--- src/rtl/seq_det_pkg.sv ---
// Shared definitions for the serial pattern detector family: output mode
// encoding and a width helper for fill counters.
package seq_det_pkg;

  typedef enum logic {
    MODE_MEALY = 1'b0,
    MODE_MOORE = 1'b1
  } det_mode_e;

  // Bits needed to hold values 0..value-1, never less than one bit.
  function automatic int clog2(input int value);
    int bits;
    int rem;
    bits = 0;
    rem  = value - 1;
    while (rem > 0) begin
      bits++;
      rem = rem >> 1;
    end
    return (bits < 1) ? 1 : bits;
  endfunction

endpackage

--- src/rtl/sat_counter.sv ---
// Saturating up-counter with synchronous clear; sticks at all-ones until
// cleared or reset.
module sat_counter #(
  parameter int W = 8
) (
  input  logic         Clock,
  input  logic         Resetn,
  input  logic         clr,
  input  logic         inc,
  output logic [W-1:0] count,
  output logic         sat
);

  logic [W-1:0] count_reg;

  assign sat   = &count_reg;
  assign count = count_reg;

  always_ff @(posedge Clock or negedge Resetn) begin
    if (!Resetn) begin
      count_reg <= '0;
    end else if (clr) begin
      count_reg <= '0;
    end else if (inc && !sat) begin
      count_reg <= count_reg + 1'b1;
    end
  end

endmodule

--- src/rtl/seq_pattern_detector.sv ---
// Parametrised serial pattern detector: compares the last N accepted bits of w
// against PATTERN, with Mealy/Moore output, overlap control and match counting.
module seq_pattern_detector
  import seq_det_pkg::*;
#(
  parameter int             N       = 4,
  parameter logic [N-1:0]   PATTERN = 4'b1011,
  parameter int             MOORE   = 0,
  parameter int             CNT_W   = 8
) (
  input  logic             Clock,
  input  logic             Resetn,
  input  logic             en,
  input  logic             w,
  input  logic             overlap,
  input  logic             clear,
  output logic             z,
  output logic [CNT_W-1:0] match_count,
  output logic             count_sat
);

  localparam int             FW        = clog2(N);
  localparam logic [FW-1:0]  FILL_FULL = FW'(N - 1);
  localparam det_mode_e      MODE      = (MOORE != 0) ? MODE_MOORE : MODE_MEALY;

  generate
    if (N < 2 || N > 32 || CNT_W < 1) begin : g_param_check
      $error("seq_pattern_detector: N must be 2..32 and CNT_W >= 1");
    end
  endgenerate

  logic [N-2:0]  hist_reg;
  logic [N-2:0]  hist_next;
  logic [FW-1:0] fill_reg;
  logic [FW-1:0] fill_next;
  logic          z_reg;
  logic [N-1:0]  window;
  logic          match;

  // Oldest bit in the MSB, the bit arriving this cycle in the LSB.
  assign window = {hist_reg, w};

  always_comb begin
    hist_next = hist_reg;
    fill_next = fill_reg;
    match     = en && !clear && (fill_reg == FILL_FULL) && (window == PATTERN);
    if (clear) begin
      hist_next = '0;
      fill_next = '0;
    end else if (en) begin
      if (match && !overlap) begin
        // Matched bits are consumed; the next match needs N fresh bits.
        hist_next = '0;
        fill_next = '0;
      end else begin
        hist_next = window[N-2:0];
        if (fill_reg != FILL_FULL) begin
          fill_next = fill_reg + 1'b1;
        end
      end
    end
  end

  always_ff @(posedge Clock or negedge Resetn) begin
    if (!Resetn) begin
      hist_reg <= '0;
      fill_reg <= '0;
      z_reg    <= 1'b0;
    end else begin
      hist_reg <= hist_next;
      fill_reg <= fill_next;
      z_reg    <= match;
    end
  end

  assign z = (MODE == MODE_MOORE) ? z_reg : match;

  sat_counter #(
    .W(CNT_W)
  ) u_match_counter (
    .Clock (Clock),
    .Resetn(Resetn),
    .clr   (clear),
    .inc   (match),
    .count (match_count),
    .sat   (count_sat)
  );

endmodule

--- config.mk ---
export PLATFORM = ihp-sg13g2
export DESIGN_NAME = seq_pattern_detector
export DESIGN_NICKNAME = d
export VERILOG_FILES = /design/src/rtl/seq_det_pkg.sv /design/src/rtl/sat_counter.sv /design/src/rtl/seq_pattern_detector.sv
export SDC_FILE = /design/constraint.sdc
export NUM_CORES = 1
export LEC_CHECK = 0
export BUFFER_PORTS_ARGS = -buffer_cell sg13g2_buf_2
export CORE_AREA = 24 24 87 90
export DETAILED_ROUTE_END_ITERATION = 8
export DIE_AREA = 0 0 111 114
export SLEW_MARGIN = 30
export SYNTH_ARGS = -nofsm -noshare
export SYNTH_HDL_FRONTEND = slang
export SYNTH_SLANG_ARGS = --single-unit
--- constraint.sdc ---
create_clock -name Clock -period 0.9 [get_ports Clock]
set_input_delay 0.045 -clock Clock [delete_from_list [all_inputs] [get_ports Clock]]
set_output_delay 0.045 -clock Clock [all_outputs]
set_load 0.01 [all_outputs]
# Yosys cells after proc, flatten, opt, wreduce, memory -nomap -nowiden
# Index checks and enable logic that the tools add are counted.
# totals
ff_bits,13
latchBits,0
ram_bits,0
mem_bits_ro,0
input_bits,6
elab_cells,30
memories,0
# op_classes
add_sub_neg,2
multipliers,0
n_div,0
order_cmp,0
eq_ne,3
shift,0
n_mux,9
bitwise,0
reduce_logical,13
# ops
cell,n
8-bit 2-to-1 mux,2
3-bit 2-to-1 mux,3
"8-bit by 1-bit adder with 8-bit output, second input constant",1
2-bit 2-to-1 mux,4
8-bit AND reduction,1
1-bit logical AND,5
"4-bit equality test, second input constant",1
2-bit nonzero test,2
1-bit zero test,3
3-bit nonzero test,1
"2-bit by 1-bit adder with 2-bit output, second input constant",1
"2-bit equality test, second input constant",1
"2-bit inequality test, second input constant",1
2-bit AND reduction,1

# Depth between registers and ports, before layout
# Gate-level depths: netlist (run 1).
# logic_depth
word_depth,8
depth_mapped,5
depth_no_buf,5

# Hierarchy
# A second synthesis (run 1) with hierarchy kept.
# unflattened
hier_cells,73
hier_area_um2,1233.8
# modules_own_cells
module,instances,cells_each,area_each_um2
sat_counter,1,46,762.0
seq_pattern_detector,1,27,471.7

# Least setup slack after synthesis (run 1)
# No wires, ideal clock.
# synth_path
kind,register to register
startpoint,register u_match_counter.count_reg[0] (netlist: u_match_counter.count[0])
endpoint,register u_match_counter.count_reg[0] (netlist: u_match_counter.count[0])
setup_time_ns,0.119
arrival_ns,0.869
required_time_ns,0.781
setup_slack_ns,-0.088
stages_incl_launch_ff,5
path_buffers,0
synth_period_minus_slack_ns,0.988
cell_sequence,dfrbpq_1 and4_1 nand4_1 a21oi_1 mux2_2
# synth_between
elab_chain_cells,4
word_cells_on_any_way,7
classes_between,1 x add/sub; 2 x mux; 4 x reduce/logical
# synth_rtl
item,line_no,rtl
start: declaration,sat_counter.sv:14,logic [W-1:0] count_reg;
start signal: assignment,sat_counter.sv:25,count_reg <= count_reg + 1'b1;
"parallel branches: the longest is 4 deep, another holds 8-bit by 1-bit adder with 8-bit output",--,
# Parallel ways; which one is timed is not known. The select of a mux whose other input is x is not followed.
# A chain may end at the register's enable or synchronous reset.

# Worst setup path in the final report (run 1)
# layout_path
startpoint,register hist_reg[0]
endpoint,register u_match_counter.count_reg[6] (netlist: u_match_counter.count[6])
# layout_between
elab_chain_cells,4
# layout_rtl
item,line_no,rtl
start: declaration,seq_pattern_detector.sv:32,logic [N-2:0] hist_reg;
start signal: assignment,seq_pattern_detector.sv:70,hist_reg <= hist_next;
4-bit equality test,seq_pattern_detector.sv:46,match = en && !clear && (fill_reg == FILL_FULL) && (window == PATTERN);
1-bit logical AND,seq_pattern_detector.sv:46,
1-bit logical AND,sat_counter.sv:24,end else if (inc && !sat) begin
2-bit nonzero test (no source line),--,
# Every way passes these cells.

==> impl_metrics.env, run 1 <==
export IMPL_rows=16
export IMPL_setup_ws_ps=-59.9
export IMPL_place_congestion=0.502
export IMPL_path_clk_slew_ps=80
export IMPL_setup_viol=13
export IMPL_synth_seq_area_share=0.511
export IMPL_fin_crit_ps=960
export IMPL_leakage_nw=139
export IMPL_cts_max_level=1
export IMPL_synth_seq_cells=13
export IMPL_syn2layout_area_growth_pct=35.4
export IMPL_worst_slew_pin_slew_ps=154
export IMPL_taps=0
export IMPL_clock_sinks=13
export IMPL_drive_gt1_frac=0.264
export IMPL_numCtsBuffers=3
export IMPL_die_area_sq_um=12700
export IMPL_yosysWarnings=1
export IMPL_syn_area_per_cell_sq_um=16.8
export IMPL_grt_overflow_total=0
export IMPL_vias_per_cell=5.54
export IMPL_nets=132
export IMPL_finalClockSkew_ps=4.21
export IMPL_syn_num_nets=80
export IMPL_violations="negative setup slack"
export IMPL_clock_latency_ps=180
export IMPL_syn_inst=74
export IMPL_period_share=1.07
export IMPL_end_kind="register"
export IMPL_required_ps=960
export IMPL_grt_pass1_vias=692
export IMPL_final_area_sq_um=1690
export IMPL_ios=16
export IMPL_max_freq_ghz=1.04
export IMPL_n_antenna_cell=0
export IMPL_fanout_violations=0
export IMPL_track_usage=0.0311
export IMPL_ys_types=25
export IMPL_cts_tree="done"
export IMPL_fp_dieH_um=114
export IMPL_crit_fanout=3
export IMPL_coreArea_sq_um=3800
export IMPL_drv_cap=0
export IMPL_maxSlewViolCount=0
export IMPL_first_iter_violations=68
export IMPL_initial_core_util=0.328
export IMPL_grt_pass1_wl_mm=4.28
export IMPL_start_kind="register"
export IMPL_post_route_drc_count=0
export IMPL_fp_dieW_um=111
export IMPL_final_setup_tns_ps=-428
export IMPL_final_common_cell="buf_1"
export IMPL_cts_root_buf="buf_2"
export IMPL_slew_headroom=0.939
export IMPL_placed_area_sq_um=1590
export IMPL_rsz0062_at_grt="true"
export IMPL_dr_total_vias=693
export IMPL_ys_flop_type="dfrbpq_1"
export IMPL_grt_antenna_before_repair=0
export IMPL_ir_worst_vdd_mv=4.17
export IMPL_wirelength_mm=2.62
export IMPL_worstSetupPathType="reg2reg"
export IMPL_clockBufferDepth=2
export IMPL_finalNonFillerCells=125
export IMPL_grt_max_degree=8
export IMPL_ant_nets=0
export IMPL_hold_buffers=0
export IMPL_port_buffers=15
export IMPL_syn_cell_area_sq_um=1250
export IMPL_hpwlAfterDp_mm=2.04
export IMPL_largest_reg_flops=8
export IMPL_crit_arrival_ps=1020
export IMPL_layout_common_cells="29 x buf_1, 21 x buf_2, 10 x a21oi_1, 8 x dfrbpq_1, 7 x nand2b_1"
export IMPL_hp_class="in2reg"
export IMPL_dp_cells=115
export IMPL_finalHoldViolations=0
export IMPL_drtPass1Iterations=4
export IMPL_p_per_area_nw_per_um2=613
export IMPL_wire_per_inst_um=20.9
export IMPL_run_status="complete, but fails checks"
[stage by stage]
stage	power (mW)	util	hold WS (ps)	setup WS, ps
after floorplan	0.826	-	142	-39.8
after global placement	0.858	0.417	267	-35.4
after detailed placement	0.860	0.417	273	-35.7
after CTS	1.04	0.438	78.3	-66.5
after global routing	1.08	0.444	69.9	-144
final	1.03	0.444	80.3	-59.9
[where the power goes]
group / switching (mW) / total [mW] / internal [mW]
Sequential: 0.00319 / 0.788 / 0.785
Clock: 0.121 / 0.192 / 0.0705
Combinational: 0.0302 / 0.0543 / 0.0240
Total: 0.155 / 1.03 / 0.880
[critical path, cell delays in order, from the launching register on]
cell      delay, ps
dfrbpq_2        210
nand2_2          60
buf_1            80
nor4_1          170
buf_2           130
and4_1          160
nor3_1           40
[worst paths after layout]
kind                        startpoint                        to  cells after the start  slack [ps]
setup / recovery           hist_reg[0]  u_match_counter.count[6]                      6         -60
min in group asynchronous       Resetn               hist_reg[1]                      1         100
max in group asynchronous       Resetn  u_match_counter.count[5]                      2         610
hold / removal                 overlap               fill_reg[1]                      3          80
hold reg to reg            fill_reg[1]               fill_reg[0]                      2         340
setup reg to reg           hist_reg[0]  u_match_counter.count[6]                      6         -60
[logic make-up (layout without fill, tap and decap cells)]
| group | Yosys count | in the layout | synth area share |
|---|---|---|---|
| AND/OR/NAND/NOR | 35 | 35 | 0.281 |
| multiplexers | 3 | 3 | 0.0451 |
| AO/OA/AOI/OAI | 16 | 16 | 0.127 |
| buffers and inverters | 7 | 58 | 0.0364 |
| flip-flops | 13 | 13 | 0.511 |
[timing repair]
action | 4_1_cts | 5_1_grt
pin swaps | 3 | 2
endpoints found under the setup margin | 11 | 14
setup buffers | 4 | 2
resized for setup | 2 | 2
[synth_stat cells, types with 2 or more instances]
cell / n / area [sq um]
nor2_1: 2 / 14.5
mux2_1: 2 / 36.3
nor3_1: 3 / 27.2
nand2b_1: 7 / 63.5
nand4_1: 2 / 21.8
and2_1: 4 / 36.3
a21o_1: 2 / 25.4
nand3_1: 2 / 18.1
a21oi_1: 11 / 99.8
o21ai_1: 2 / 18.1
dfrbpq_1: 13 / 637
nand2_1: 5 / 36.3
inv_1: 5 / 27.2
and4_1: 3 / 43.5
[final cells by class]
| cell class | instances | area (sq um) |
|---|---|---|
| Clock inverter | 1 | 5.44 |
| Clock buffer | 3 | 27.2 |
| Multi-Input combinational cell | 54 | 573 |
| Fill cell | 239 | 2120 |
| Timing Repair Buffer | 48 | 397 |
| Sequential cell | 13 | 646 |
| Inverter | 6 | 38.1 |
[routing by layer]
layer	track usage	part of all wire	wire, um
Metal5	0	0	0
Metal4	0	0.0092	24
Metal2	0.0841	0.56	1450
Metal3	0.0455	0.43	1140
Note: power is estimated with default switching activity, not from simulation.
==> run 2: changes to the inputs <==
==> constraint.sdc (replaced) <==
create_clock -name Clock -period 1.24 [get_ports Clock]
set_input_delay 0.062 -clock Clock [delete_from_list [all_inputs] [get_ports Clock]]
set_output_delay 0.062 -clock Clock [all_outputs]
set_load 0.01 [all_outputs]
==> run 2 against run 1 <==
  * Global-route usage shrank 0.25 points
  * Final cell count shrank 24%
  * Core utilization shrank 6.8 points
  * Critical endpoint is now u_match_counter.count[0]
  * Via count shrank 13%
  * Final area shrank 15%
  * Flip-flop and latch count is the same
  * Clock-buffer cell count is the same
  * Hold slack lost 44 ps
  * Maximum frequency shrank 16%
  * Clock power shrank 30%
  * First-iteration DRC count shrank 41%
  * Die area is the same
  * The run now ends clean
  * Largest cell class unchanged
==> impl_metrics.env, run 2 (synthesis results as in run 1) <==
export IMPL_grt_pass1_wl_mm=3.84
export IMPL_end_kind="register"
export IMPL_setup_ws_ps=103
export IMPL_finalNonFillerCells=95
export IMPL_finalClockSkew_ps=7.64
export IMPL_wl_metal3_mm=1.06
export IMPL_die_area_sq_um=12700
export IMPL_drv_cap=0
export IMPL_top_usage_layer="Metal2"
export IMPL_track_usage=0.0285
export IMPL_p_per_area_nw_per_um2=517
export IMPL_period_share=0.917
export IMPL_final_setup_tns_ps=0
export IMPL_nets=102
export IMPL_placed_area_sq_um=1400
export IMPL_wirelength_mm=2.34
export IMPL_grt_pass1_vias=614
export IMPL_first_iter_violations=40
export IMPL_drtPass1Iterations=4
export IMPL_path_clk_slew_ps=80
export IMPL_final_area_sq_um=1430
export IMPL_largest_reg_flops=8
export IMPL_place_congestion=0.519
export IMPL_numCtsBuffers=3
export IMPL_metal4WireLength_um=26
export IMPL_n_antenna_cell=0
export IMPL_register_area_sq_um=637
export IMPL_clock_latency_ps=170
export IMPL_maxSlewViolCount=0
export IMPL_rows=16
export IMPL_grt_overflow_total=0
export IMPL_hold_buffers=0
export IMPL_hp_class="in2reg"
export IMPL_clock_sinks=13
export IMPL_layout_common_cells="18 x buf_2, 13 x dfrbpq_1, 11 x a21oi_1, 7 x nand2b_1, 6 x inv_1"
export IMPL_max_freq_ghz=0.880
export IMPL_cts_root_buf="buf_2"
export IMPL_final_common_cell="buf_2"
export IMPL_place_ws_ps=116
export IMPL_initial_core_util=0.328
export IMPL_grtUsagemetal2=0.0729
export IMPL_dr_total_vias=603
export IMPL_utilization=0.376
export IMPL_fillers=255
export IMPL_cts_tree="done"
export IMPL_whs_ps=36.0
export IMPL_crit_arrival_ps=1200
export IMPL_required_ps=1310
export IMPL_vias_per_cell=6.35
export IMPL_setup_viol=0
export IMPL_hpwlAfterDp_mm=1.89
export IMPL_ant_nets=0
export IMPL_fp_dieW_um=111
export IMPL_worst_slew_pin_slew_ps=273
export IMPL_finalHoldViolations=0
export IMPL_grt_util_metal3=0.0449
export IMPL_grt_antenna_before_repair=0
export IMPL_cts_setup_buffers=0
export IMPL_p_total_uw=740
export IMPL_taps=0
export IMPL_cts_max_level=1
export IMPL_coreArea_sq_um=3800
export IMPL_rsz0062_at_grt="false"
export IMPL_post_route_drc_count=0
export IMPL_worstSetupPathType="reg2reg"
export IMPL_start_kind="register"
export IMPL_grt_max_degree=9
export IMPL_drive_gt1_frac=0.232
export IMPL_syn2layout_area_growth_pct=14.7
export IMPL_ios=16
export IMPL_multi_input_area_sq_um=564
export IMPL_run_status="complete, no violations"
export IMPL_clockBufferDepth=2
export IMPL_fanout_violations=0
export IMPL_fp_dieH_um=114
export IMPL_leakage_nw=152
export IMPL_postCtsResizedCells=0
export IMPL_wire_per_inst_um=24.6
export IMPL_slew_headroom=0.891
export IMPL_dp_cells=91
export IMPL_grtUsagemetal4=0
export IMPL_crit_fanout=6
export IMPL_port_buffers=15
export IMPL_wl_metal2_mm=1.25
export IMPL_fin_crit_ps=1140
export IMPL_ir_worst_vdd_mv=4.67
export IMPL_regToRegSetupSlack_ps=100
-- run 2: cell types whose count changed in the layout (fill, tap and decap cells not counted), sizes merged --
cell  previous run  this run
buf             51        21
-- run 2: area by class of cell --
class	count	area share
clock buffers	3	0.0190
clock inverters	1	0.00381
inverters	6	0.0266
multi-input cells	54	0.395
flip-flops and latches	13	0.445
repair buffers	18	0.110
-- run 2: layer usage --
metal | share of wire | up-vias
Metal4 | 0.011 | 0
Metal5 | 0 | -
Metal2 | 0.54 | 279
Metal3 | 0.45 | 8
Metal1 | - | 316
-- run 2: critical path: stages, from the launching register on --
cell	delay [ps]
dfrbpq_1	260
and4_1	250
nand4_1	200
a21oi_1	180
mux2_2	140
-- run 2: path summary, 6_finish.rpt --
path / startpoint / cells after the start / endpoint
setup / recovery: u_match_counter.count[0] / 4 / u_match_counter.count[0]
hold / removal: clear / 2 / hist_reg[0]
setup reg to reg: u_match_counter.count[0] / 4 / u_match_counter.count[0]
hold reg to reg: hist_reg[2] / 2 / hist_reg[2]
max in group asynchronous: Resetn / 2 / hist_reg[2]
min in group asynchronous: Resetn / 1 / fill_reg[1]
-- run 2: where the power goes --
| group | switching [mW] | internal, mW | total, mW |
|---|---|---|---|
| sequential | 0.00300 | 0.569 | 0.572 |
| combinational | 0.0191 | 0.0129 | 0.0320 |
| clock | 0.0840 | 0.0511 | 0.135 |
==> run 3: changes to the inputs <==
--- a/config.mk
+++ b/config.mk
@@ -7,6 +7,7 @@
 export LEC_CHECK = 0
 export BUFFER_PORTS_ARGS = -buffer_cell sg13g2_buf_2
 export CORE_AREA = 24 24 87 90
+export CTS_BUF_LIST = sg13g2_buf_8
 export DETAILED_ROUTE_END_ITERATION = 8
 export DIE_AREA = 0 0 111 114
 export SLEW_MARGIN = 30
==> run 3 against run 2 <==
  * Clock-buffer cell count unchanged
  * Final area is 3.0% higher
  * Worst setup slack improved by 4.4 ps
  * Clock power rose by 110%
  * Wire length decreased by 0.13%
  * Critical path type unchanged
  * Critical endpoint unchanged
  * Largest cell class unchanged
==> impl_metrics.env, run 3 (synthesis results as in run 1) <==
export IMPL_path_clk_slew_ps=30
export IMPL_n_antenna_cell=0
export IMPL_ant_nets=0
export IMPL_final_common_cell="buf_2"
export IMPL_grt_pass1_wl_mm=3.85
export IMPL_hold_buffers=0
export IMPL_drtPass1Iterations=4
export IMPL_cts_setup_buffers=0
export IMPL_track_usage=0.0293
export IMPL_largest_reg_flops=8
export IMPL_clock_latency_ps=130
export IMPL_start_kind="register"
export IMPL_place_congestion=0.519
export IMPL_final_setup_tns_ps=0
export IMPL_syn2layout_area_growth_pct=18.2
export IMPL_cts_max_level=1
export IMPL_clock_sinks=13
export IMPL_crit_fanout=6
export IMPL_end_kind="register"
export IMPL_dp_cells=91
export IMPL_max_freq_ghz=0.883
export IMPL_required_ps=1250
export IMPL_regToRegSetupSlack_ps=110
export IMPL_grt_overflow_total=0
export IMPL_vias_per_cell=6.25
export IMPL_leakage_nw=151
export IMPL_critical_path_endpoint="u_match_counter.count[0]"
export IMPL_place_ws_ps=116
export IMPL_path_cells="and4_1 -> nand4_1 -> a21oi_1 -> mux2_2"
export IMPL_max_stage_delay_ps=240
export IMPL_crit_buf_inv=0
export IMPL_crit_cells=4
export IMPL_r2r_end="u_match_counter.count[0]"
export IMPL_coreArea_sq_um=3800
export IMPL_drive_gt1_frac=0.232
export IMPL_ir_worst_vdd_mv=4.23
export IMPL_grt_pass1_vias=608
export IMPL_period_share=0.913
export IMPL_layout_common_cells="15 x buf_2, 13 x dfrbpq_1, 11 x a21oi_1, 7 x nand2b_1, 6 x inv_1"
export IMPL_cts_tree="done"
export IMPL_nets=102
export IMPL_final_area_sq_um=1470
export IMPL_hpwlAfterDp_mm=1.89
export IMPL_crit_family="simple AND/OR/NAND/NOR gates"
export IMPL_ios=16
export IMPL_fp_dieW_um=111
export IMPL_dr_total_vias=594
export IMPL_fin_crit_ps=1130
export IMPL_rows=16
export IMPL_drv_cap=0
export IMPL_first_iter_violations=57
export IMPL_r2r_cells=4
export IMPL_maxSlewViolCount=0
export IMPL_critPathLaunch="u_match_counter.count[2]"
export IMPL_rsz0062_at_grt="false"
export IMPL_initial_core_util=0.328
export IMPL_timing_rr_start="u_match_counter.count[2]"
export IMPL_p_per_area_nw_per_um2=606
export IMPL_wire_per_inst_um=24.6
export IMPL_placed_area_sq_um=1400
export IMPL_wirelength_mm=2.33
export IMPL_run_status="complete, no violations"
export IMPL_taps=0
export IMPL_die_area_sq_um=12700
export IMPL_grt_max_degree=9
export IMPL_utilization=0.387
export IMPL_cts_root_buf="buf_8"
export IMPL_worstSetupPathType="reg2reg"
export IMPL_crit_arrival_ps=1150
export IMPL_slowest_stage="dfrbpq_1"
export IMPL_port_buffers=15
export IMPL_hp_class="in2reg"
export IMPL_setup_ws_ps=108
export IMPL_finalNonFillerCells=95
export IMPL_fillers=252
export IMPL_clockBufferDepth=2
export IMPL_fp_dieH_um=114
export IMPL_postCtsResizedCells=0
export IMPL_numCtsBuffers=3
export IMPL_finalHoldViolations=0
export IMPL_worst_slew_pin_slew_ps=273
export IMPL_finalClockSkew_ps=1.61
export IMPL_grt_antenna_before_repair=0
export IMPL_slew_headroom=0.891
export IMPL_fanout_violations=0
export IMPL_setup_viol=0
export IMPL_post_route_drc_count=0
run 3: changes by cell type in the layout (fill, tap and decap cells not counted):
cell   change
buf_2      -3
buf_8      +3
run 3: through the flow:
step	power, mW	hold slack (ps)
global placement	0.615	227
CTS	0.899	88.2
finish	0.892	90.9
floorplan	0.598	159
detailed placement	0.616	220
global route	0.923	107
run 3: how the worst min path moves through the flow:
stage	from	to	slack, ps	cells after the start
after floorplan	Resetn	fill_reg[0]	160	0
after global placement	clear	hist_reg[0]	230	2
after detailed placement	clear	hist_reg[2]	220	2
after CTS	clear	hist_reg[0]	90	2
after global routing	clear	hist_reg[0]	110	2
final	clear	hist_reg[0]	90	2
run 3: worst register-to-register path, delay by kind of cell, from the launching register on:
family	cells	stage delay, ps
and+or+nand+nor	2	450
DFF	1	240
AOI/OAI and AO/OA	1	180
muxes	1	140
run 3: metal layers:
layer | part of all wire | vias to the layer above | routed length (um) | track usage
Metal3 | 0.45 | 6 | 1060 | 0.0446
Metal5 | 0 | - | 0 | 0
Metal2 | 0.53 | 269 | 1240 | 0.0771
Metal4 | 0.015 | 0 | 36 | 0
Metal1 | - | 319 | - | -
run 3: power by group:
group | internal, mW | total [mW] | switching [mW]
combinational | 0.0129 | 0.0320 | 0.0190
clock | 0.181 | 0.281 | 0.0999
sequential | 0.576 | 0.579 | 0.00293
run 3: area by class of cell:
cell class	count	area, sq um	share of cell area
Multi-Input combinational cell	54	564	0.383
Sequential cell	13	637	0.432
Timing Repair Buffer	18	158	0.107
Inverter	6	38.1	0.0259
Clock buffer	3	70.8	0.0480
Clock inverter	1	5.44	0.00369
